This run uses the ASAP7 PDK with modified .lib files. The gates' delay, capacitance and power values were changed, so the results differ from those of the original ASAP7. The other PDK files (.lef, .gds, wire RC) are unchanged.

## src/rtl/instr_fetch_ctrl_if.sv

```systemverilog
// Decode-side valid/ready handshake carrying the fetched
// instruction and its PC out of the prefetch queue.
interface instr_fetch_ctrl_if #(
  parameter int DW = 32,
  parameter int IW = 32
);
  logic          out_valid;
  logic          out_ready;
  logic [IW-1:0] out_instr;
  logic [DW-1:0] out_pc;

  modport master (
    output out_valid,
    output out_instr,
    output out_pc,
    input  out_ready
  );

  modport slave (
    input  out_valid,
    input  out_instr,
    input  out_pc,
    output out_ready
  );
endinterface

```

## src/rtl/instr_fetch_ctrl.sv

```systemverilog
// Fetch PC owner + circular prefetch queue toward decode.
// Optional FETCH_PERF_CNT_EN adds fetch/stall counters.
module instr_fetch_ctrl #(
  parameter logic [31:0] RESET_PC    = 32'h0000_0000,
  parameter int          QUEUE_DEPTH = 4
) (
  input  logic        clk,
  input  logic        rst,
  output logic [31:0] imem_addr,
  input  logic [31:0] imem_instr,
  input  logic        redirect_valid,
  input  logic [31:0] redirect_pc,
  instr_fetch_ctrl_if.master dec
`ifdef FETCH_PERF_CNT_EN
  ,
  output logic [31:0] perf_fetched,
  output logic [31:0] perf_stall
`endif
);

  localparam int AW = $clog2(QUEUE_DEPTH);
  localparam int CW = AW + 1;

  typedef enum logic [1:0] {
    BOOT,
    FETCH,
    FULL
  } state_e;

  state_e          state_q;
  logic [31:0]     pc_q;
  logic [AW-1:0]   rd_q;
  logic [AW-1:0]   wr_q;
  logic [CW-1:0]   cnt_q;
  logic [31:0]     qpc_q  [QUEUE_DEPTH];
  logic [31:0]     qins_q [QUEUE_DEPTH];

  logic push;
  logic pop;
  logic last_slot;

  assign imem_addr     = pc_q;
  assign dec.out_valid = (cnt_q != '0) && !redirect_valid;
  assign dec.out_pc    = qpc_q[rd_q];
  assign dec.out_instr = qins_q[rd_q];

  assign push      = (state_q == FETCH) && !redirect_valid;
  assign pop       = dec.out_valid && dec.out_ready;
  assign last_slot = cnt_q == CW'(QUEUE_DEPTH - 1);

  always_ff @(posedge clk) begin
    if (rst) begin
      state_q <= BOOT;
      pc_q    <= RESET_PC;
      rd_q    <= '0;
      wr_q    <= '0;
      cnt_q   <= '0;
      for (int i = 0; i < QUEUE_DEPTH; i++) begin
        qpc_q[i]  <= '0;
        qins_q[i] <= '0;
      end
    end else if (redirect_valid) begin
      // Wrong-path entries are dropped by collapsing the queue.
      state_q <= FETCH;
      pc_q    <= {redirect_pc[31:2], 2'b00};
      rd_q    <= '0;
      wr_q    <= '0;
      cnt_q   <= '0;
    end else begin
      if (push) begin
        qpc_q[wr_q]  <= pc_q;
        qins_q[wr_q] <= imem_instr;
        wr_q         <= wr_q + 1'b1;
        pc_q         <= pc_q + 32'd4;
      end
      if (pop) begin
        rd_q <= rd_q + 1'b1;
      end
      if (push && !pop) begin
        cnt_q <= cnt_q + 1'b1;
      end else if (!push && pop) begin
        cnt_q <= cnt_q - 1'b1;
      end
      unique case (state_q)
        BOOT:  state_q <= FETCH;
        FETCH: if (!pop && last_slot) state_q <= FULL;
        FULL:  if (pop) state_q <= FETCH;
        default: state_q <= BOOT;
      endcase
    end
  end

`ifdef FETCH_PERF_CNT_EN
  logic [31:0] fetched_q;
  logic [31:0] stall_q;

  assign perf_fetched = fetched_q;
  assign perf_stall   = stall_q;

  always_ff @(posedge clk) begin
    if (rst) begin
      fetched_q <= '0;
      stall_q   <= '0;
    end else begin
      if (push && fetched_q != '1) begin
        fetched_q <= fetched_q + 32'd1;
      end
      if (state_q == FULL && stall_q != '1) begin
        stall_q <= stall_q + 32'd1;
      end
    end
  end
`endif

endmodule
```

## src/flat_wrapper.sv

```systemverilog
// flat-port wrapper written by rule: the top's interface ports become plain ports
module instr_fetch_ctrl_flat 
#(
  parameter logic [31:0] RESET_PC    = 32'h0000_0000,
  parameter int          QUEUE_DEPTH = 4
)
  (clk, rst, imem_addr, imem_instr, redirect_valid, redirect_pc, dec_out_valid, dec_out_instr, dec_out_pc, dec_out_ready);
  instr_fetch_ctrl_if dec_i ();
  input  logic clk;
  input  logic rst;
  output logic [31:0] imem_addr;
  input  logic [31:0] imem_instr;
  input  logic redirect_valid;
  input  logic [31:0] redirect_pc;
  output wire logic [$bits(dec_i.out_valid)-1:0] dec_out_valid;
  output wire logic [$bits(dec_i.out_instr)-1:0] dec_out_instr;
  output wire logic [$bits(dec_i.out_pc)-1:0] dec_out_pc;
  input wire logic [$bits(dec_i.out_ready)-1:0] dec_out_ready;
  assign dec_out_valid = dec_i.out_valid;
  assign dec_out_instr = dec_i.out_instr;
  assign dec_out_pc = dec_i.out_pc;
  assign dec_i.out_ready = dec_out_ready;
  instr_fetch_ctrl #(.RESET_PC(RESET_PC), .QUEUE_DEPTH(QUEUE_DEPTH)) u_core (.clk(clk), .rst(rst), .imem_addr(imem_addr), .imem_instr(imem_instr), .redirect_valid(redirect_valid), .redirect_pc(redirect_pc), .dec(dec_i));
endmodule
```

## config.mk

```make
export PLATFORM = asap7
export DESIGN_NAME = instr_fetch_ctrl_flat
export DESIGN_NICKNAME = d
export VERILOG_FILES = /design/src/rtl/instr_fetch_ctrl_if.sv /design/src/rtl/instr_fetch_ctrl.sv /design/src/flat_wrapper.sv
export SDC_FILE = /design/constraint.sdc
export NUM_CORES = 1
export LEC_CHECK = 0
export ABC_AREA = 1
export BUFFER_PORTS_ARGS = -buffer_cell BUFx4_ASAP7_75t_R
export CORE_MARGIN = 2
export CORE_UTILIZATION = 30
export CORNER = TC
export DETAILED_ROUTE_END_ITERATION = 10
export SLEW_MARGIN = 20
export SYNTH_ARGS = -nofsm -noshare
export SYNTH_HDL_FRONTEND = slang
export SYNTH_SLANG_ARGS = --single-unit
export TC_NLDM_LIB_FILES = /design/modified/asap7sc7p5t_AO_RVT_TT_nldm_211120.lib /design/modified/asap7sc7p5t_INVBUF_RVT_TT_nldm_220122.lib /design/modified/asap7sc7p5t_OA_RVT_TT_nldm_211120.lib /design/modified/asap7sc7p5t_SIMPLE_RVT_TT_nldm_211120.lib /design/modified/asap7sc7p5t_SEQ_RVT_TT_nldm_220123.lib
```

## constraint.sdc

```tcl
# times in ps, capacitances in fF
create_clock -name clk -period 425 [get_ports clk]
set_clock_uncertainty 5 [all_clocks]
set_input_delay 85 -clock clk [delete_from_list [all_inputs] [get_ports clk]]
set_output_delay 85 -clock clk [all_outputs]
set_load 2 [all_outputs]
```

## asap7_excerpts/config.mk

```make
# From asap7/config.mk (excerpt)
# The design's config.mk overrides what is set with ?=.
export DONT_USE_CELLS          = *x1p*_ASAP7* *xp*_ASAP7*
export DONT_USE_CELLS          += SDF* ICG*
export IO_PLACER_H             ?= M4
export IO_PLACER_V             ?= M5
export PLACE_DENSITY ?= 0.60
export MIN_ROUTING_LAYER       ?= M2
export MIN_CLK_ROUTING_LAYER   ?= M4
export MAX_ROUTING_LAYER       ?= M7
```

## asap7_excerpts/tech.lef

```lef
# From asap7/lef/asap7_tech_1x_201209.lef (excerpt)
LAYER M1
  TYPE ROUTING ;
  DIRECTION VERTICAL ;
  PITCH 0.036 ;
  WIDTH 0.018 ;
END M1
LAYER M2
  TYPE ROUTING ;
  DIRECTION HORIZONTAL ;
  WIDTH 0.018 ;
  PITCH 0.045 0.036 ;
END M2
LAYER M3
  TYPE ROUTING ;
  DIRECTION VERTICAL ;
  PITCH 0.036 ;
  WIDTH 0.018 ;
END M3
LAYER M4
  TYPE ROUTING ;
  DIRECTION HORIZONTAL ;
  PITCH 0.048 ;
  WIDTH 0.024 ;
END M4
LAYER M5
  TYPE ROUTING ;
  DIRECTION VERTICAL ;
  PITCH 0.048 ;
  WIDTH 0.024 ;
END M5
LAYER M6
  TYPE ROUTING ;
  DIRECTION HORIZONTAL ;
  PITCH 0.064 ;
  WIDTH 0.032 ;
END M6
LAYER M7
  TYPE ROUTING ;
  DIRECTION VERTICAL ;
  PITCH 0.064 ;
  WIDTH 0.032 ;
  TYPE ROUTING ;
  DIRECTION VERTICAL ;
END M7
# From asap7/lef/asap7sc7p5t_28_R_1x_220121a.lef (excerpt)
SITE asap7sc7p5t
  CLASS CORE ;
  SIZE 0.054 BY 0.270 ;
END asap7sc7p5t
```

## asap7_excerpts/setRC.tcl

```tcl
# From asap7/setRC.tcl (excerpt)
# Resistance in kohm and capacitance in fF, per um of wire. Final timing uses extracted values instead.
set_layer_rc -layer M2 -resistance 4.62311E-02 -capacitance 1.84542E-01
set_layer_rc -layer M3 -resistance 3.63251E-02 -capacitance 1.53955E-01
set_layer_rc -layer M4 -resistance 2.03083E-02 -capacitance 1.89434E-01
set_layer_rc -layer M5 -resistance 1.93005E-02 -capacitance 1.71593E-01
set_layer_rc -layer M6 -resistance 1.18619E-02 -capacitance 1.76146E-01
set_layer_rc -layer M7 -resistance 1.25311E-02 -capacitance 1.47030E-01
set_wire_rc -signal -resistance 3.23151E-02 -capacitance 1.73323E-01
set_wire_rc -clock -resistance 5.13971E-02 -capacitance 1.44549E-01
```

## asap7_excerpts/modified/cells.lib

```liberty
/* modified .lib: these are not the original PDK's values */
/* Excerpt of the modified library that the flow read. It holds, for a selection of cell families,
   the type with the most total area after synthesis of the first run. Some cells of the worst setup
   path after layout of the first run are included. Delay tables are given for some arcs of that
   path, cut to the rows and columns near its slews and loads. The other tables are samples, cut to
   their first index points. All files have the units and conditions of the first. Everything else
   is left out. */
/* /design/modified/asap7sc7p5t_AO_RVT_TT_nldm_211120.lib (modified) */
library (asap7sc7p5t_AO_RVT_TT_nldm_211120) {
  delay_model : table_lookup;
  capacitive_load_unit (1,ff);
  leakage_power_unit : "1pW";
  time_unit : "1ps";
  voltage_unit : "1V";
  nom_voltage : 0.7;
  lu_table_template (delay_template_7x7_x1) {
    variable_1 : input_net_transition;
    variable_2 : total_output_net_capacitance;
  }
  power_lut_template (power_template_7x7_x1) {
    variable_1 : input_transition_time;
    variable_2 : total_output_net_capacitance;
  }
  cell (AO21x1_ASAP7_75t_R) {
    area : 0.08748;
    pin (Y) {
      direction : output;
      function : "(A1 * A2) + (B)";
      timing () {
        related_pin : "A1";
        timing_sense : positive_unate;
        timing_type : combinational;
        cell_fall (delay_template_7x7_x1) {
          index_1 ("10, 20, 40, 80");
          index_2 ("0.72, 1.44, 2.88");
          values ( \
            "32.1761, 36.7995, 44.8081", \
            "37.1295, 41.7349, 49.7482", \
            "45.4778, 50.2401, 58.3622", \
            "56.8866, 61.8506, 70.1074" \
          );
        }
      }
    }
    pin (A1) {
      direction : input;
      capacitance : 0.628308;
    }
    pin (A2) {
      direction : input;
      capacitance : 0.644123;
    }
    pin (B) {
      direction : input;
      capacitance : 0.644933;
    }
  }
  cell (AO22x2_ASAP7_75t_R) {
    area : 0.1458;
    leakage_power () {
      value : 123.467;
    }
    pin (Y) {
      direction : output;
      function : "(A1 * A2) + (B1 * B2)";
      internal_power () {
        related_pin : "B2";
        when : "(!A1 * !A2 * B1)";
        rise_power (power_template_7x7_x1) {
          index_1 ("5, 10, 20");
          index_2 ("1.44, 2.88");
          values ( \
            "0.143278, 0.15028", \
            "0.139937, 0.146464", \
            "0.132199, 0.138578" \
          );
        }
      }
    }
    pin (A1) {
      direction : input;
      capacitance : 0.576519;
    }
    pin (A2) {
      direction : input;
      capacitance : 0.631306;
    }
    pin (B1) {
      direction : input;
      capacitance : 0.617103;
    }
    pin (B2) {
      direction : input;
      capacitance : 0.660927;
    }
  }
}
/* /design/modified/asap7sc7p5t_INVBUF_RVT_TT_nldm_220122.lib (modified) */
library (asap7sc7p5t_INVBUF_RVT_TT_nldm_211120) {
  lu_table_template (delay_template_7x7_x1) {
    variable_1 : input_net_transition;
    variable_2 : total_output_net_capacitance;
  }
  power_lut_template (power_template_7x7_x1) {
    variable_1 : input_transition_time;
    variable_2 : total_output_net_capacitance;
  }
  cell (BUFx12f_ASAP7_75t_R) {
    area : 0.26244;
    pin (Y) {
      direction : output;
      function : "A";
      timing () {
        related_pin : "A";
        timing_sense : positive_unate;
        timing_type : combinational;
        cell_fall (delay_template_7x7_x1) {
          index_1 ("20, 40, 80");
          index_2 ("5.76, 11.52, 23.04");
          values ( \
            "27.0281, 29.9759, 34.8879", \
            "34.486, 37.5311, 42.5789", \
            "44.6976, 47.9914, 53.2661" \
          );
        }
      }
    }
    pin (A) {
      direction : input;
      capacitance : 2.95203;
    }
  }
  cell (BUFx2_ASAP7_75t_R) {
    area : 0.0729;
    leakage_power () {
      value : 169.168;
    }
    pin (Y) {
      direction : output;
      function : "A";
    }
    pin (A) {
      direction : input;
      capacitance : 0.673192;
    }
  }
  cell (BUFx6f_ASAP7_75t_R) {
    area : 0.1458;
    pin (Y) {
      direction : output;
      function : "A";
      timing () {
        related_pin : "A";
        timing_sense : positive_unate;
        timing_type : combinational;
        cell_rise (delay_template_7x7_x1) {
          index_1 ("20, 40");
          index_2 ("11.52, 23.04, 46.08");
          values ( \
            "32.9664, 42.8908, 62.1946", \
            "39.3478, 49.3218, 68.667" \
          );
        }
      }
    }
    pin (A) {
      direction : input;
      capacitance : 1.51562;
    }
  }
  cell (INVx1_ASAP7_75t_R) {
    area : 0.04374;
    leakage_power () {
      value : 35.8112;
    }
    pin (Y) {
      direction : output;
      function : "!A";
      internal_power () {
        related_pin : "A";
        rise_power (power_template_7x7_x1) {
          index_1 ("5, 10");
          index_2 ("0.72, 1.44, 2.88");
          values ( \
            "0.115497, 0.118519, 0.120561", \
            "0.110425, 0.113276, 0.114149" \
          );
        }
      }
    }
    pin (A) {
      direction : input;
      capacitance : 0.68812;
    }
  }
  cell (INVx6_ASAP7_75t_R) {
    area : 0.11664;
    pin (Y) {
      direction : output;
      function : "!A";
      timing () {
        related_pin : "A";
        timing_sense : negative_unate;
        timing_type : combinational;
        cell_fall (delay_template_7x7_x1) {
          index_1 ("20, 40");
          index_2 ("11.52, 23.04");
          values ( \
            "19.9414, 28.5289", \
            "26.49, 37.3547" \
          );
        }
      }
    }
    pin (A) {
      direction : input;
      capacitance : 3.86551;
    }
  }
}
/* /design/modified/asap7sc7p5t_OA_RVT_TT_nldm_211120.lib (modified) */
library (asap7sc7p5t_OA_RVT_TT_nldm_211120) {
  lu_table_template (delay_template_7x7_x1) {
    variable_1 : input_net_transition;
    variable_2 : total_output_net_capacitance;
  }
  cell (OAI21x1_ASAP7_75t_R) {
    area : 0.11664;
    leakage_power () {
      value : 100.861;
    }
    pin (Y) {
      direction : output;
      function : "(!A1 * !A2) + (!B)";
      timing () {
        related_pin : "A1";
        timing_sense : negative_unate;
        timing_type : combinational;
        cell_rise (delay_template_7x7_x1) {
          index_1 ("5, 10, 20");
          index_2 ("0.72, 1.44");
          values ( \
            "12.1913, 15.5541", \
            "13.9813, 17.3779", \
            "17.6943, 21.2671" \
          );
        }
      }
    }
    pin (A1) {
      direction : input;
      capacitance : 1.47949;
    }
    pin (A2) {
      direction : input;
      capacitance : 1.26682;
    }
    pin (B) {
      direction : input;
      capacitance : 1.66342;
    }
  }
}
/* /design/modified/asap7sc7p5t_SIMPLE_RVT_TT_nldm_211120.lib (modified) */
library (asap7sc7p5t_SIMPLE_RVT_TT_nldm_211120) {
  lu_table_template (delay_template_7x7_x1) {
    variable_1 : input_net_transition;
    variable_2 : total_output_net_capacitance;
  }
  cell (AND2x2_ASAP7_75t_R) {
    area : 0.08748;
    leakage_power () {
      value : 109.344;
    }
    pin (Y) {
      direction : output;
      function : "(A * B)";
      timing () {
        related_pin : "A";
        timing_sense : positive_unate;
        timing_type : combinational;
        cell_rise (delay_template_7x7_x1) {
          index_1 ("5, 10");
          index_2 ("1.44, 2.88, 5.76");
          values ( \
            "19.8178, 23.4722, 29.8214", \
            "21.0531, 24.6965, 31.0701" \
          );
        }
      }
    }
    pin (A) {
      direction : input;
      capacitance : 0.705656;
    }
    pin (B) {
      direction : input;
      capacitance : 0.76843;
    }
  }
  cell (NAND2x1_ASAP7_75t_R) {
    area : 0.08748;
    leakage_power () {
      value : 88.4984;
    }
    pin (Y) {
      direction : output;
      function : "(!A) + (!B)";
      timing () {
        related_pin : "A";
        timing_sense : negative_unate;
        timing_type : combinational;
        cell_rise (delay_template_7x7_x1) {
          index_1 ("20, 40, 80");
          index_2 ("1.44, 2.88");
          values ( \
            "34.6958, 45.488", \
            "46.8426, 59.4686", \
            "64.4679, 81.3114" \
          );
        }
      }
    }
    pin (A) {
      direction : input;
      capacitance : 1.109;
    }
    pin (B) {
      direction : input;
      capacitance : 1.10917;
    }
  }
  cell (NOR2x1_ASAP7_75t_R) {
    area : 0.08748;
    leakage_power () {
      value : 61.5471;
    }
    pin (Y) {
      direction : output;
      function : "(!A * !B)";
      timing () {
        related_pin : "A";
        timing_sense : negative_unate;
        timing_type : combinational;
        cell_rise (delay_template_7x7_x1) {
          index_1 ("5, 10");
          index_2 ("0.72, 1.44");
          values ( \
            "10.5406, 13.727", \
            "12.2483, 15.4599" \
          );
        }
      }
    }
    pin (A) {
      direction : input;
      capacitance : 1.49203;
    }
    pin (B) {
      direction : input;
      capacitance : 1.5156;
    }
  }
  cell (OR3x1_ASAP7_75t_R) {
    area : 0.08748;
    leakage_power () {
      value : 118.544;
    }
    pin (Y) {
      direction : output;
      function : "(A) + (B) + (C)";
      timing () {
        related_pin : "A";
        timing_sense : positive_unate;
        timing_type : combinational;
        cell_rise (delay_template_7x7_x1) {
          index_1 ("5, 10");
          index_2 ("0.72, 1.44");
          values ( \
            "20.6223, 25.3657", \
            "23.2196, 27.9541" \
          );
        }
      }
    }
    pin (A) {
      direction : input;
      capacitance : 0.63883;
    }
    pin (B) {
      direction : input;
      capacitance : 0.597307;
    }
    pin (C) {
      direction : input;
      capacitance : 0.597616;
    }
  }
  cell (TIELOx1_ASAP7_75t_R) {
    area : 0.04374;
    leakage_power () {
      value : 1.9536;
    }
    pin (L) {
      direction : output;
      function : "0";
    }
  }
  cell (XOR2x2_ASAP7_75t_R) {
    area : 0.16038;
    leakage_power () {
      value : 294.333;
    }
    pin (Y) {
      direction : output;
      function : "(A * !B) + (!A * B)";
      timing () {
        related_pin : "A";
        timing_sense : positive_unate;
        timing_type : combinational;
        when : "!B";
        cell_rise (delay_template_7x7_x1) {
          index_1 ("5, 10");
          index_2 ("1.44, 2.88, 5.76");
          values ( \
            "40.3153, 47.1526, 58.8706", \
            "42.4265, 49.2592, 60.977" \
          );
        }
      }
    }
    pin (A) {
      direction : input;
      capacitance : 1.26155;
    }
    pin (B) {
      direction : input;
      capacitance : 1.33168;
    }
  }
}
/* /design/modified/asap7sc7p5t_SEQ_RVT_TT_nldm_220123.lib (modified) */
library (asap7sc7p5t_SEQ_RVT_TT_nldm_220123) {
  lu_table_template (delay_template_7x7) {
    variable_1 : input_net_transition;
    variable_2 : total_output_net_capacitance;
  }
  power_lut_template (passive_power_template_7x1) {
    variable_1 : input_transition_time;
  }
  cell (DFFHQNx1_ASAP7_75t_R) {
    area : 0.2916;
    leakage_power () {
      value : 232.034;
    }
    pin (QN) {
      direction : output;
      function : "IQN";
    }
    pin (CLK) {
      direction : input;
      capacitance : 0.697862;
      internal_power () {
        when : "(!D * !QN)";
        fall_power (passive_power_template_7x1) {
          index_1 ("5, 10, 20");
          values ( \
            "0.436116, 0.433508, 0.429025" \
          );
        }
      }
    }
    pin (D) {
      direction : input;
      capacitance : 0.821468;
    }
    ff (IQN,IQNN) {
      clocked_on : "CLK";
      next_state : "!D";
    }
  }
  cell (DFFHQNx3_ASAP7_75t_R) {
    area : 0.32076;
    pin (QN) {
      direction : output;
      function : "IQN";
      timing () {
        related_pin : "CLK";
        timing_sense : non_unate;
        timing_type : rising_edge;
        cell_rise (delay_template_7x7) {
          index_1 ("20, 40");
          index_2 ("1.44, 2.88, 5.76");
          values ( \
            "97.9804, 105.127, 116.373", \
            "106.204, 113.349, 124.585" \
          );
        }
      }
    }
    pin (CLK) {
      direction : input;
      capacitance : 0.698635;
    }
    pin (D) {
      direction : input;
      capacitance : 0.82126;
    }
    ff (IQN,IQNN) {
      clocked_on : "CLK";
      next_state : "!D";
    }
  }
}
```

Results with the modified .lib:
# Cells and area after synthesis of the first run, for the excerpt's cell types
[synth_cell_usage] cell="DFFHQNx1" n=289 total_area_um2=84.272
[synth_cell_usage] cell="AO22x2" n=240 total_area_um2=34.992
[synth_cell_usage] cell="AO21x1" n=203 total_area_um2=17.758
[synth_cell_usage] cell="INVx1" n=320 total_area_um2=13.997
[synth_cell_usage] cell="OAI21x1" n=85 total_area_um2=9.914
[synth_cell_usage] cell="NAND2x1" n=67 total_area_um2=5.861
[synth_cell_usage] cell="BUFx2" n=60 total_area_um2=4.374
[synth_cell_usage] cell="NOR2x1" n=43 total_area_um2=3.762
[synth_cell_usage] cell="BUFx6f" n=25 total_area_um2=3.645
[synth_cell_usage] cell="AND2x2" n=36 total_area_um2=3.149
[synth_cell_usage] cell="XOR2x2" n=6 total_area_um2=0.962
[synth_cell_usage] cell="BUFx12f" n=1 total_area_um2=0.262
[synth_cell_usage] cell="OR3x1" n=3 total_area_um2=0.262
[synth_cell_usage] cell="TIELOx1" n=1 total_area_um2=0.044
[synth_cell_usage] cell="types not in the excerpt (21)" n=149 total_area_um2=16.840
[synth_cell_usage] cell="all cells" n=1528 total_area_um2=200.096

# Worst setup path after layout of the first run, arc by arc
# With extracted wires. A load is pins plus wire; the timer also models wire resistance, so a delay can differ from the table's value at that load.
[layout_launch] kind="reg-to-output" launch_clk_at_ps=120.1
[layout_path_arcs] cell="DFFHQNx3" pins="CLK -> QN" edges="rise -> rise" input_wire_delay_ps=0.0 in_slew_ps=26.6 load_cap_fF=1.55 cell_delay_ps=101.2 t_out_ps=221.3
[layout_path_arcs] cell="BUFx6f" pins="A -> Y" edges="rise -> rise" input_wire_delay_ps=0.1 in_slew_ps=34.9 load_cap_fF=13.40 cell_delay_ps=38.9 t_out_ps=260.3
[layout_path_arcs] cell="INVx6" pins="A -> Y" edges="rise -> fall" input_wire_delay_ps=1.5 in_slew_ps=31.8 load_cap_fF=12.92 cell_delay_ps=24.1 t_out_ps=285.9
[layout_path_arcs] cell="BUFx12f" pins="A -> Y" edges="fall -> fall" input_wire_delay_ps=1.4 in_slew_ps=31.4 load_cap_fF=19.05 cell_delay_ps=34.0 t_out_ps=321.3
[layout_path_arcs] cell="AO21x1" pins="A1 -> Y" edges="fall -> fall" input_wire_delay_ps=8.1 in_slew_ps=35.2 load_cap_fF=0.79 cell_delay_ps=43.9 t_out_ps=373.3
[layout_path_arcs] cell="AO21x1" pins="B -> Y" edges="fall -> fall" input_wire_delay_ps=0.1 in_slew_ps=16.6 load_cap_fF=1.23 cell_delay_ps=39.3 t_out_ps=412.6
[layout_path_arcs] cell="NAND2x1" pins="A -> Y" edges="fall -> rise" input_wire_delay_ps=0.1 in_slew_ps=21.7 load_cap_fF=2.58 cell_delay_ps=44.2 t_out_ps=456.9
[layout_path_arcs] cell="BUFx4f" pins="A -> Y" edges="rise -> rise" input_wire_delay_ps=0.7 in_slew_ps=57.6 load_cap_fF=2.30 cell_delay_ps=36.1 t_out_ps=493.8
[layout_capture] t_arrival_ps=494.0 required_ps=335.0 slack_ps=-159.0

Results with the modified .lib:
==> flow_metrics.tcl, run 1 <==
set metrics [dict create \
    die_h_um 29.83 \
    dieArea_um2 889.6 \
    p_per_area_nw_per_um2 6150 \
    p_seq_share_pct 42.6 \
    die_w_um 29.83 \
    grt_max_degree 63 \
    max_cap_viol_count 0 \
    fin_crit_sh_pct 137.4 \
    placed_area_um2 222.8 \
    clockRootBuffer "BUFx8" \
    gp_congestion 0.5312 \
    rr_startpoint "u_core.state_q[1]" \
    yosys-top-cells-area "DFFHQNx1 (42%), AO22x2 (17%), AO21x1 (8.9%), INVx1 (7.0%), OAI21x1 (5.0%)" \
    synth-seq-cells 289 \
    gr-total-overflow 0 \
    power_leakage_nw 242.0 \
    crit_arrival_ps 494 \
    rr_endpoint "u_core.qins_q[1][2]" \
    final-instance-count-excl-fill 2009 \
    min_from "redirect_pc[6]" \
    slew_headroom_pct 55.25 \
    yosys.area.top_type "DFFHQNx1" \
    max_slew.worst_pin.slew_ps 143.2 \
    ant_nets 0 \
    route.detailed.drc 0 \
    p_sw_share_pct 35.32 \
    cts_htree_levels 1 \
    viasPerCell 7.042 \
    p_sw_uw 522.9 \
    initial_core_util_pct 30.29 \
    postSynthCellCount 1528 \
    r2r_slack_ps 21 \
    crit_path_start_kind "register" \
    rsz0062_at_grt "yes" \
    yosysMostFrequentCell "INVx1" \
    dp.cells 1897 \
    cp_max_fo 19 \
    max_stage_delay_ps 101 \
    holdWs_ps 8.630 \
    syn-mean-instance-area_um2 0.1310 \
    totalWireLength_um 5082 \
    hpwl_um 3299 \
    wl_per_cell_um 2.530 \
    postLayoutSetupSlackWorst_ps -159.0 \
    critPathMostFrequentCell "AO21x1" \
    clockBufferDepth 3 \
    setup_violations 63 \
    p_comb_share_pct 12.7 \
    drtPass1Iterations 4 \
    io_pins 165 \
    yosys-top-cells-count "INVx1 (320), DFFHQNx1 (289), AO22x2 (240)" \
    finalHoldViolations 0 \
    crit_slowest_cell "DFFHQNx3" \
    synth_cell_types 35 \
    power.internal_uw 957.5 \
    rr_worst_depth 6 \
    num-fill-cells 3076 \
    synth_ff_type "DFFHQNx1" \
    grt_pass1_vias 13310 \
    layout-drive-gt1-share_pct 39.36 \
    cts_tree "done" \
    power.share.clock_pct 44.7 \
    grt_usage_pct 6.648 \
    min_period_ps 584.0 \
    clk_latency_ps 123 \
    core_area_um2 660.7 \
    min_path_cells 3 \
    hold_end "u_core.imem_addr[6]" \
    grt_pass1_wl_um 7598 \
    synthesis.area_um2 200.1 \
    ys_seq_area_share_pct 42.12 \
    portBuffers 158 \
    area_delta_synth_final_pct 20.31 \
    final_nets 1828 \
    synth.top_cell.area_share_pct 42.12 \
    drt_iter0_drc 177 \
    fin_area_um2 240.7 \
    status "finished, violations left" \
    clock_sinks 289 \
    violations "setup timing" \
    hp-class "primary input to register" \
    critPathTopFamily "buffers and inverters" \
    crit_chain "BUFx6f -> INVx6 -> BUFx12f -> AO21x1 -> AO21x1 -> NAND2x1 -> BUFx4f" \
    max_freq_ghz 1.712 \
    critPathBufInv 4 \
    async_reset_ff_share_pct 0 \
    ir_drop_v 0.003413 \
    cts_buffers 17 \
    path_clk_slew_ps 28 \
    required_ps 335 \
    vias 14150 \
    synth_warnings 1 \
    endpoint_kind "output pin" \
    rows 95 \
    diodes 0 \
    drv_slew 0 \
    criticalPathCategory "register to output pin" \
    fin_tns_setup_ps -9265 \
]
placed cells by master (no fill, tap or decap), drive strengths merged, types with 3 or more instances in the layout:
cell type,instances
NOR2,51
AO21,203
DFFHQN,289
AO22,280
NAND2,67
AND2,39
OAI21,85
AND4,5
INV,335
CKINVDC,3
OR3,3
XOR2,6
OAI22,4
BUF,334
OA21,12
AOI21,12
TIELO,4
AND3,35
per-layer routing:
layer	wire, um	vias to the layer above	track usage (%)	share of wire (%)
M3	2327	739	12.93	46
M6	0	0	0	0
M5	131	0	1.152	2.6
M7	0	-	0	0
M1	-	5558	-	-
M4	489	118	2.029	9.6
M2	2132	7732	16.23	42
state kept, by name (all words and copies together), names as in the netlist, named ones only:
| signal | cells |
|---|---|
| u_core.cnt_q | 3 |
| u_core.qins_q | 128 |
| u_core.qpc_q | 120 |
| u_core.state_q | 2 |
| u_core.imem_addr | 30 |
| u_core.rd_q | 2 |
| u_core.wr_q | 2 |
final cells by class:
cell class	instances	area, um2	area share [%]
clock buffers	20	5.978	2.483
clock inverters	10	1.560	0.6480
inverters	327	15.08	6.262
multi-input cells	806	91.20	37.88
flip-flops and latches	289	84.39	35.05
well taps	238	6.940	2.883
tie cells	4	0.1750	0.07267
repair buffers	314	35.31	14.67
repair inverters	1	0.1166	0.04845
worst register-to-register path: stages (launching register included):
cell and delay (ps):
DFFHQNx1 101, INVx3 25, NOR2x2 24, AND2x4 31
AND3x4 33, BUFx6f 67, AO22x2 94
power groups by stage:
stage,combinational (mW),clock (mW),sequential (mW)
floorplan,0.114,0,0.659
global route,0.198,0.692,0.632
finish,0.188,0.662,0.631
CTS,0.188,0.669,0.631
global placement,0.170,0,0.660
detailed placement,0.171,0,0.660
metrics by stage:
| step | utilization [%] | power (mW) | worst slack [ps] |
|---|---|---|---|
| after CTS | 36.16 | 1.487 | -163.5 |
| after global routing | 36.44 | 1.522 | -176.8 |
| after floorplan | - | 0.7732 | 22.14 |
| after global placement | 33.72 | 0.8303 | -38.25 |
| after detailed placement | 33.72 | 0.8313 | -37.12 |
| final | 36.44 | 1.481 | -159.0 |
logic make-up after synthesis:
group | after synthesis | synth area share [%]
AND/OR/NAND/NOR | 201 | 9.349
buffers and inverters | 432 | 12.29
AO/OA/AOI/OAI | 599 | 35.75
XOR/XNOR | 6 | 0.4809
flip-flops | 289 | 42.12
other | 1 | 0.02186
worst max path at each step:
stage | from | end | slack (ps) | cells past startpoint
after floorplan | register | dec_out_pc[23] | 22 | 7
after global placement | register | dec_out_pc[13] | -38 | 6
after detailed placement | register | dec_out_pc[13] | -37 | 6
after CTS | register | dec_out_instr[26] | -163 | 6
after global routing | register | dec_out_instr[29] | -177 | 7
final | register | dec_out_pc[18] | -159 | 7
repair_timing:
action	in CTS	in global routing
resized for setup	121	32
setup buffers	35	9
hold buffers	32	0
endpoints found under the hold margin	128	0
endpoints found under the setup margin	92	69
pin swaps	26	12
gates cloned	4	2
Power figures use the tool's default switching activity.
==> run 2: changes to the inputs <==
Settings changed: PLACE_DENSITY set to 0.56.
Results with the modified .lib:
==> run 2 against run 1 <==
Net effect:
- the flow still finishes with violations (setup timing)
- first-iteration DRC count is 0.56% lower
- wire length is 0.14% higher
- combinational power hardly changed
- setup slack worse by 9.7 ps
- final cell count is 1.4% higher
- power is 0.19% lower
- design area is 0.97% higher
- register-to-register slack worse by 4 ps
- flip-flop and latch count stayed put
- via count is 0.86% lower
- non-clock buffer count is 25 higher
- sequential power hardly changed
- highest routed layer is now M6
==> flow_metrics.tcl, run 2 (same netlist as run 1, synthesis figures left out) <==
set metrics [dict create \
    cts_htree_levels 1 \
    dp.cells 1897 \
    num-fill-cells 3125 \
    grt_usage_pct 6.642 \
    endpoint_kind "output pin" \
    die_h_um 29.83 \
    min_period_ps 593.7 \
    p_per_area_nw_per_um2 6079 \
    required_ps 335 \
    totalWireLength_um 5089 \
    cts_tree "done" \
    io_pins 165 \
    gr-total-overflow 0 \
    grt_pass1_vias 13150 \
    slew_headroom_pct 64.16 \
    crit_arrival_ps 504 \
    clockRootBuffer "BUFx8" \
    setup_violations 62 \
    clock_sinks 289 \
    max_slew.worst_pin.slew_ps 114.7 \
    fin_tns_setup_ps -9759 \
    viasPerCell 6.885 \
    status "finished, violations left" \
    gp_congestion 0.5321 \
    dieArea_um2 889.6 \
    grt_max_degree 45 \
    final_cell_mix "INVx1 (291), DFFHQNx1 (282), AO22x2 (240)" \
    placed_area_um2 222.1 \
    initial_core_util_pct 30.29 \
    cp_max_fo 33 \
    dp_slack_ps -40.01 \
    max_cap_viol_count 0 \
    ant_nets 0 \
    rr_startpoint "u_core.state_q[0]" \
    core_area_um2 660.7 \
    crit_path_start_kind "register" \
    clockBufferDepth 3 \
    hpwl_um 3404 \
    drtPass1Iterations 4 \
    diodes 0 \
    final_nets 1855 \
    min_from "redirect_valid" \
    max_freq_ghz 1.684 \
    path_clk_slew_ps 25 \
    die_w_um 29.83 \
    criticalPathCategory "register to output pin" \
    rows 95 \
    rsz0062_at_grt "yes" \
    layout-drive-gt1-share_pct 40.41 \
    vias 14030 \
    final_common_cell "INVx1" \
    drt_iter0_drc 176 \
    hp-class "primary input to register" \
    cts_buffers 18 \
    fin_crit_sh_pct 139.7 \
    largest_reg_flops 128 \
    drv_slew 0 \
    power_leakage_nw 248.5 \
    wl_per_cell_um 2.498 \
    fin_area_um2 243.1 \
    violations "setup timing" \
    final_util_pct 36.79 \
    postLayoutSetupSlackWorst_ps -168.7 \
    clk_latency_ps 125 \
    portBuffers 158 \
    top_register "u_core.qins_q" \
    area_delta_synth_final_pct 21.48 \
    finalHoldViolations 0 \
    final-instance-count-excl-fill 2037 \
    ir_drop_v 0.002816 \
    grt_pass1_wl_um 7546 \
    route.detailed.drc 0 \
]
[run 2: cell types whose count changed in the layout (fill, tap and decap cells not counted), moves of 2 or more]
cell and change:
BUFx3 +15, BUFx6f +10, INVx2 +4, BUFx4 +3, BUFx4f -3, BUFx24 -2, CKINVDCx14 +2, CKINVDCx8 -2
INVx3 +2
[run 2: path summary, 6_finish.rpt]
check,slack [ps],endpoint,cells after the start
max,-169,dec_out_instr[14],7
min,9,u_core.imem_addr[6],2
max reg2reg,16,u_core.qins_q[3][7],6
min reg2reg,94,register,1
[run 2: cell type report]
cell class              count  area (um2)  area share (%)
flip-flops and latches    289       84.40           34.72
multi-input cells         806       91.20           37.52
repair buffers            339       37.56           15.45
repair inverters            2      0.2041         0.08397
inverters                 327       15.09           6.208
clock inverters            13       1.852          0.7618
well taps                 238       6.940           2.855
clock buffers              19       5.657           2.327
tie cells                   4      0.1750         0.07198
[run 2: per-stage QoR]
step / hold WS, ps / power, mW
3_5_place_dp: 96.68 / 0.8295
3_3_place_gp: 94.51 / 0.8288
2_1_floorplan: 93.24 / 0.7732
6_report: 8.792 / 1.478
5_1_grt: 2.089 / 1.520
4_1_cts: 3.513 / 1.484
[run 2: per-layer routing]
| metal | wire [um] | track usage (%) | vias up | part of all wire, % |
|---|---|---|---|---|
| M3 | 2418 | 13.47 | 606 | 48 |
| M6 | 1 | 0 | 0 | 0.020 |
| M2 | 2142 | 15.73 | 7695 | 42 |
| M1 | - | - | 5613 | - |
| M4 | 404 | 1.960 | 109 | 7.9 |
| M7 | 0 | 0 | - | 0 |
| M5 | 121 | 1.028 | 2 | 2.4 |
[run 2: critical path: stages, from the launching register on]
cell      delay [ps]
DFFHQNx3         109
BUFx6f            40
INVx11            20
BUFx12f           45
AO21x1            42
AO21x1            39
NAND2x1           39
BUFx4f            35
[run 2: timing repair]
action,4_1_cts,5_1_grt
hold buffers,33,0
pin swaps,27,28
resized for setup,147,27
endpoints found under the setup margin,93,79
endpoints found under the hold margin,129,0
setup buffers,36,29
cloned,9,1
[run 2: power by group]
group	internal [mW]	switching, mW
Combinational	0.0768	0.112
Clock	0.251	0.407
Sequential	0.622	0.00893
Total	0.950	0.528
==> run 3: changes to the inputs <==
Clock period 425 ps to 610 ps, I/O delays scaled along.
Results with the modified .lib:
==> run 3 against run 2 <==
Net effect:
- power shrank 31%
- the run still ends with setup timing unresolved
- design area fell by 4.5%
- via count down 0.81%
==> flow_metrics.tcl, run 3 (same netlist as run 1, synthesis figures left out) <==
set metrics [dict create \
    status "finished, violations left" \
    violations "setup timing" \
    max_slew.worst_pin.slew_ps 198.6 \
    final_cell_mix "INVx1 (322), DFFHQNx1 (287), AO22x2 (240)" \
    power_mw 1.018 \
    holdWs_ps 31.97 \
    crit_arrival_ps 494 \
    core_area_um2 660.7 \
    gr-total-overflow 0 \
    final_common_cell "INVx1" \
    drt_iter0_drc 217 \
    route.detailed.drc 0 \
    hold_end "u_core.qins_q[3][17]" \
    top_register "u_core.qins_q" \
    diodes 0 \
    cts_tree "done" \
    portBuffers 158 \
    min_from "imem_instr[17]" \
    r2r_slack_ps 124 \
    max_cap_viol_count 0 \
    p_per_area_nw_per_um2 4385 \
    clockBufferDepth 3 \
    finalHoldViolations 0 \
    fin_crit_sh_pct 101.8 \
    placed_area_um2 217.4 \
    grt_pass1_vias 12810 \
    rr_endpoint "u_core.qins_q[1][7]" \
    max_stage_delay_ps 114 \
    clock_sinks 289 \
    grt_max_degree 44 \
    max_freq_ghz 1.610 \
    crit_chain "BUFx12f -> INVx11 -> BUFx12f -> AO21x1 -> AO21x1 -> NAND2x1 -> BUFx4f" \
    required_ps 483 \
    criticalPathCategory "register to output pin" \
    wl_per_cell_um 2.838 \
    clockRootBuffer "BUFx8" \
    hpwl_um 3265 \
    hp-class "primary input to register" \
    hold_buffers 0 \
    grt_usage_pct 7.080 \
    cts_buffers 18 \
    clk_latency_ps 122 \
    crit_path_start_kind "register" \
    die_w_um 29.83 \
    dieArea_um2 889.6 \
    die_h_um 29.83 \
    setup_violations 50 \
    totalWireLength_um 5421 \
    rr_startpoint "u_core.state_q[1]" \
    layout-drive-gt1-share_pct 33.79 \
    grt.m2_usage_pct 16.79 \
    gp_congestion 0.5418 \
    min_period_ps 621.2 \
    cts_htree_levels 1 \
    postLayoutSetupSlackWorst_ps -11.20 \
    io_pins 165 \
    fin_area_um2 232.2 \
    drv_slew 0 \
    largest_reg_flops 128 \
    rsz0062_at_grt "yes" \
    grt_most_used_layer "M2" \
    min_path_cells 2 \
    dp_slack_ps 66.00 \
    power_leakage_nw 224.8 \
    viasPerCell 7.284 \
    rr_worst_depth 7 \
    final-instance-count-excl-fill 1910 \
    ant_nets 0 \
    final_util_pct 35.14 \
    fin_tns_setup_ps -275.5 \
    slew_headroom_pct 37.92 \
    path_clk_slew_ps 31 \
    cp_max_fo 14 \
    ir_drop_v 0.001809 \
    initial_core_util_pct 30.29 \
    final_nets 1728 \
    vias 13910 \
    endpoint_kind "output pin" \
    dp.cells 1852 \
    crit_slowest_cell "DFFHQNx3" \
    area_delta_synth_final_pct 16.03 \
    use_m3_pct 14.32 \
    drtPass1Iterations 4 \
    grt_pass1_wl_um 7854 \
    grtUsagem4_pct 2.050 \
    rows 95 \
]
==> run 3: cell types whose count changed in the layout (fill, tap and decap cells not counted), sizes merged <==
cell / previous run / this run
INV: 339 / 342
CKINVDC: 3 / 2
BUF: 358 / 229
==> run 3: layout make-up <==
class	count	area (um2)
clock inverters	12	1.210
well taps	238	6.940
repair buffers	209	26.71
flip-flops and latches	289	84.33
repair inverters	5	0.9331
multi-input cells	806	91.26
inverters	327	14.64
clock buffers	20	5.978
tie cells	4	0.1750
fillers	3077	428.5
==> run 3: worst max path at each step <==
stage	from	end	slack (ps)	cells after the start
finish	register	dec_out_instr[13]	-11	7
floorplan	register	dec_out_pc[23]	170	7
CTS	register	dec_out_pc[8]	-19	7
global route	register	dec_out_instr[20]	-34	7
detailed placement	rst	u_core.qins_q[1][8]	66	7
global placement	register	dec_out_pc[14]	67	6
==> run 3: critical path, delay by kind of cell, from the launching register on <==
| family | cells | cell delay, ps |
|---|---|---|
| AND/OR/NAND/NOR | 1 | 38 |
| buffers and inverters | 4 | 135 |
| flip-flops | 1 | 114 |
| AO/OA/AOI/OAI | 2 | 76 |
==> run 3: layer usage <==
metal	routed length [um]	vias up	share of wire [%]
M1	-	5359	-
M7	0	-	0
M6	0	0	0
M3	2536	705	47
M4	471	120	8.7
M2	2286	7728	42
M5	125	0	2.3
==> run 3: power breakdown <==
part | internal, mW | switching (mW)
Combinational | 0.0446 | 0.0725
Sequential | 0.433 | 0.00818
Clock | 0.180 | 0.279
Total | 0.658 | 0.360
==> run 3: what timing repair did <==
item | CTS | global route
hold endpoints to repair | 0 | 0
gates resized for setup | 110 | 11
setup buffers | 3 | 1
pin swaps | 23 | 27
setup endpoints to repair | 62 | 62
gates cloned | 18 | 4
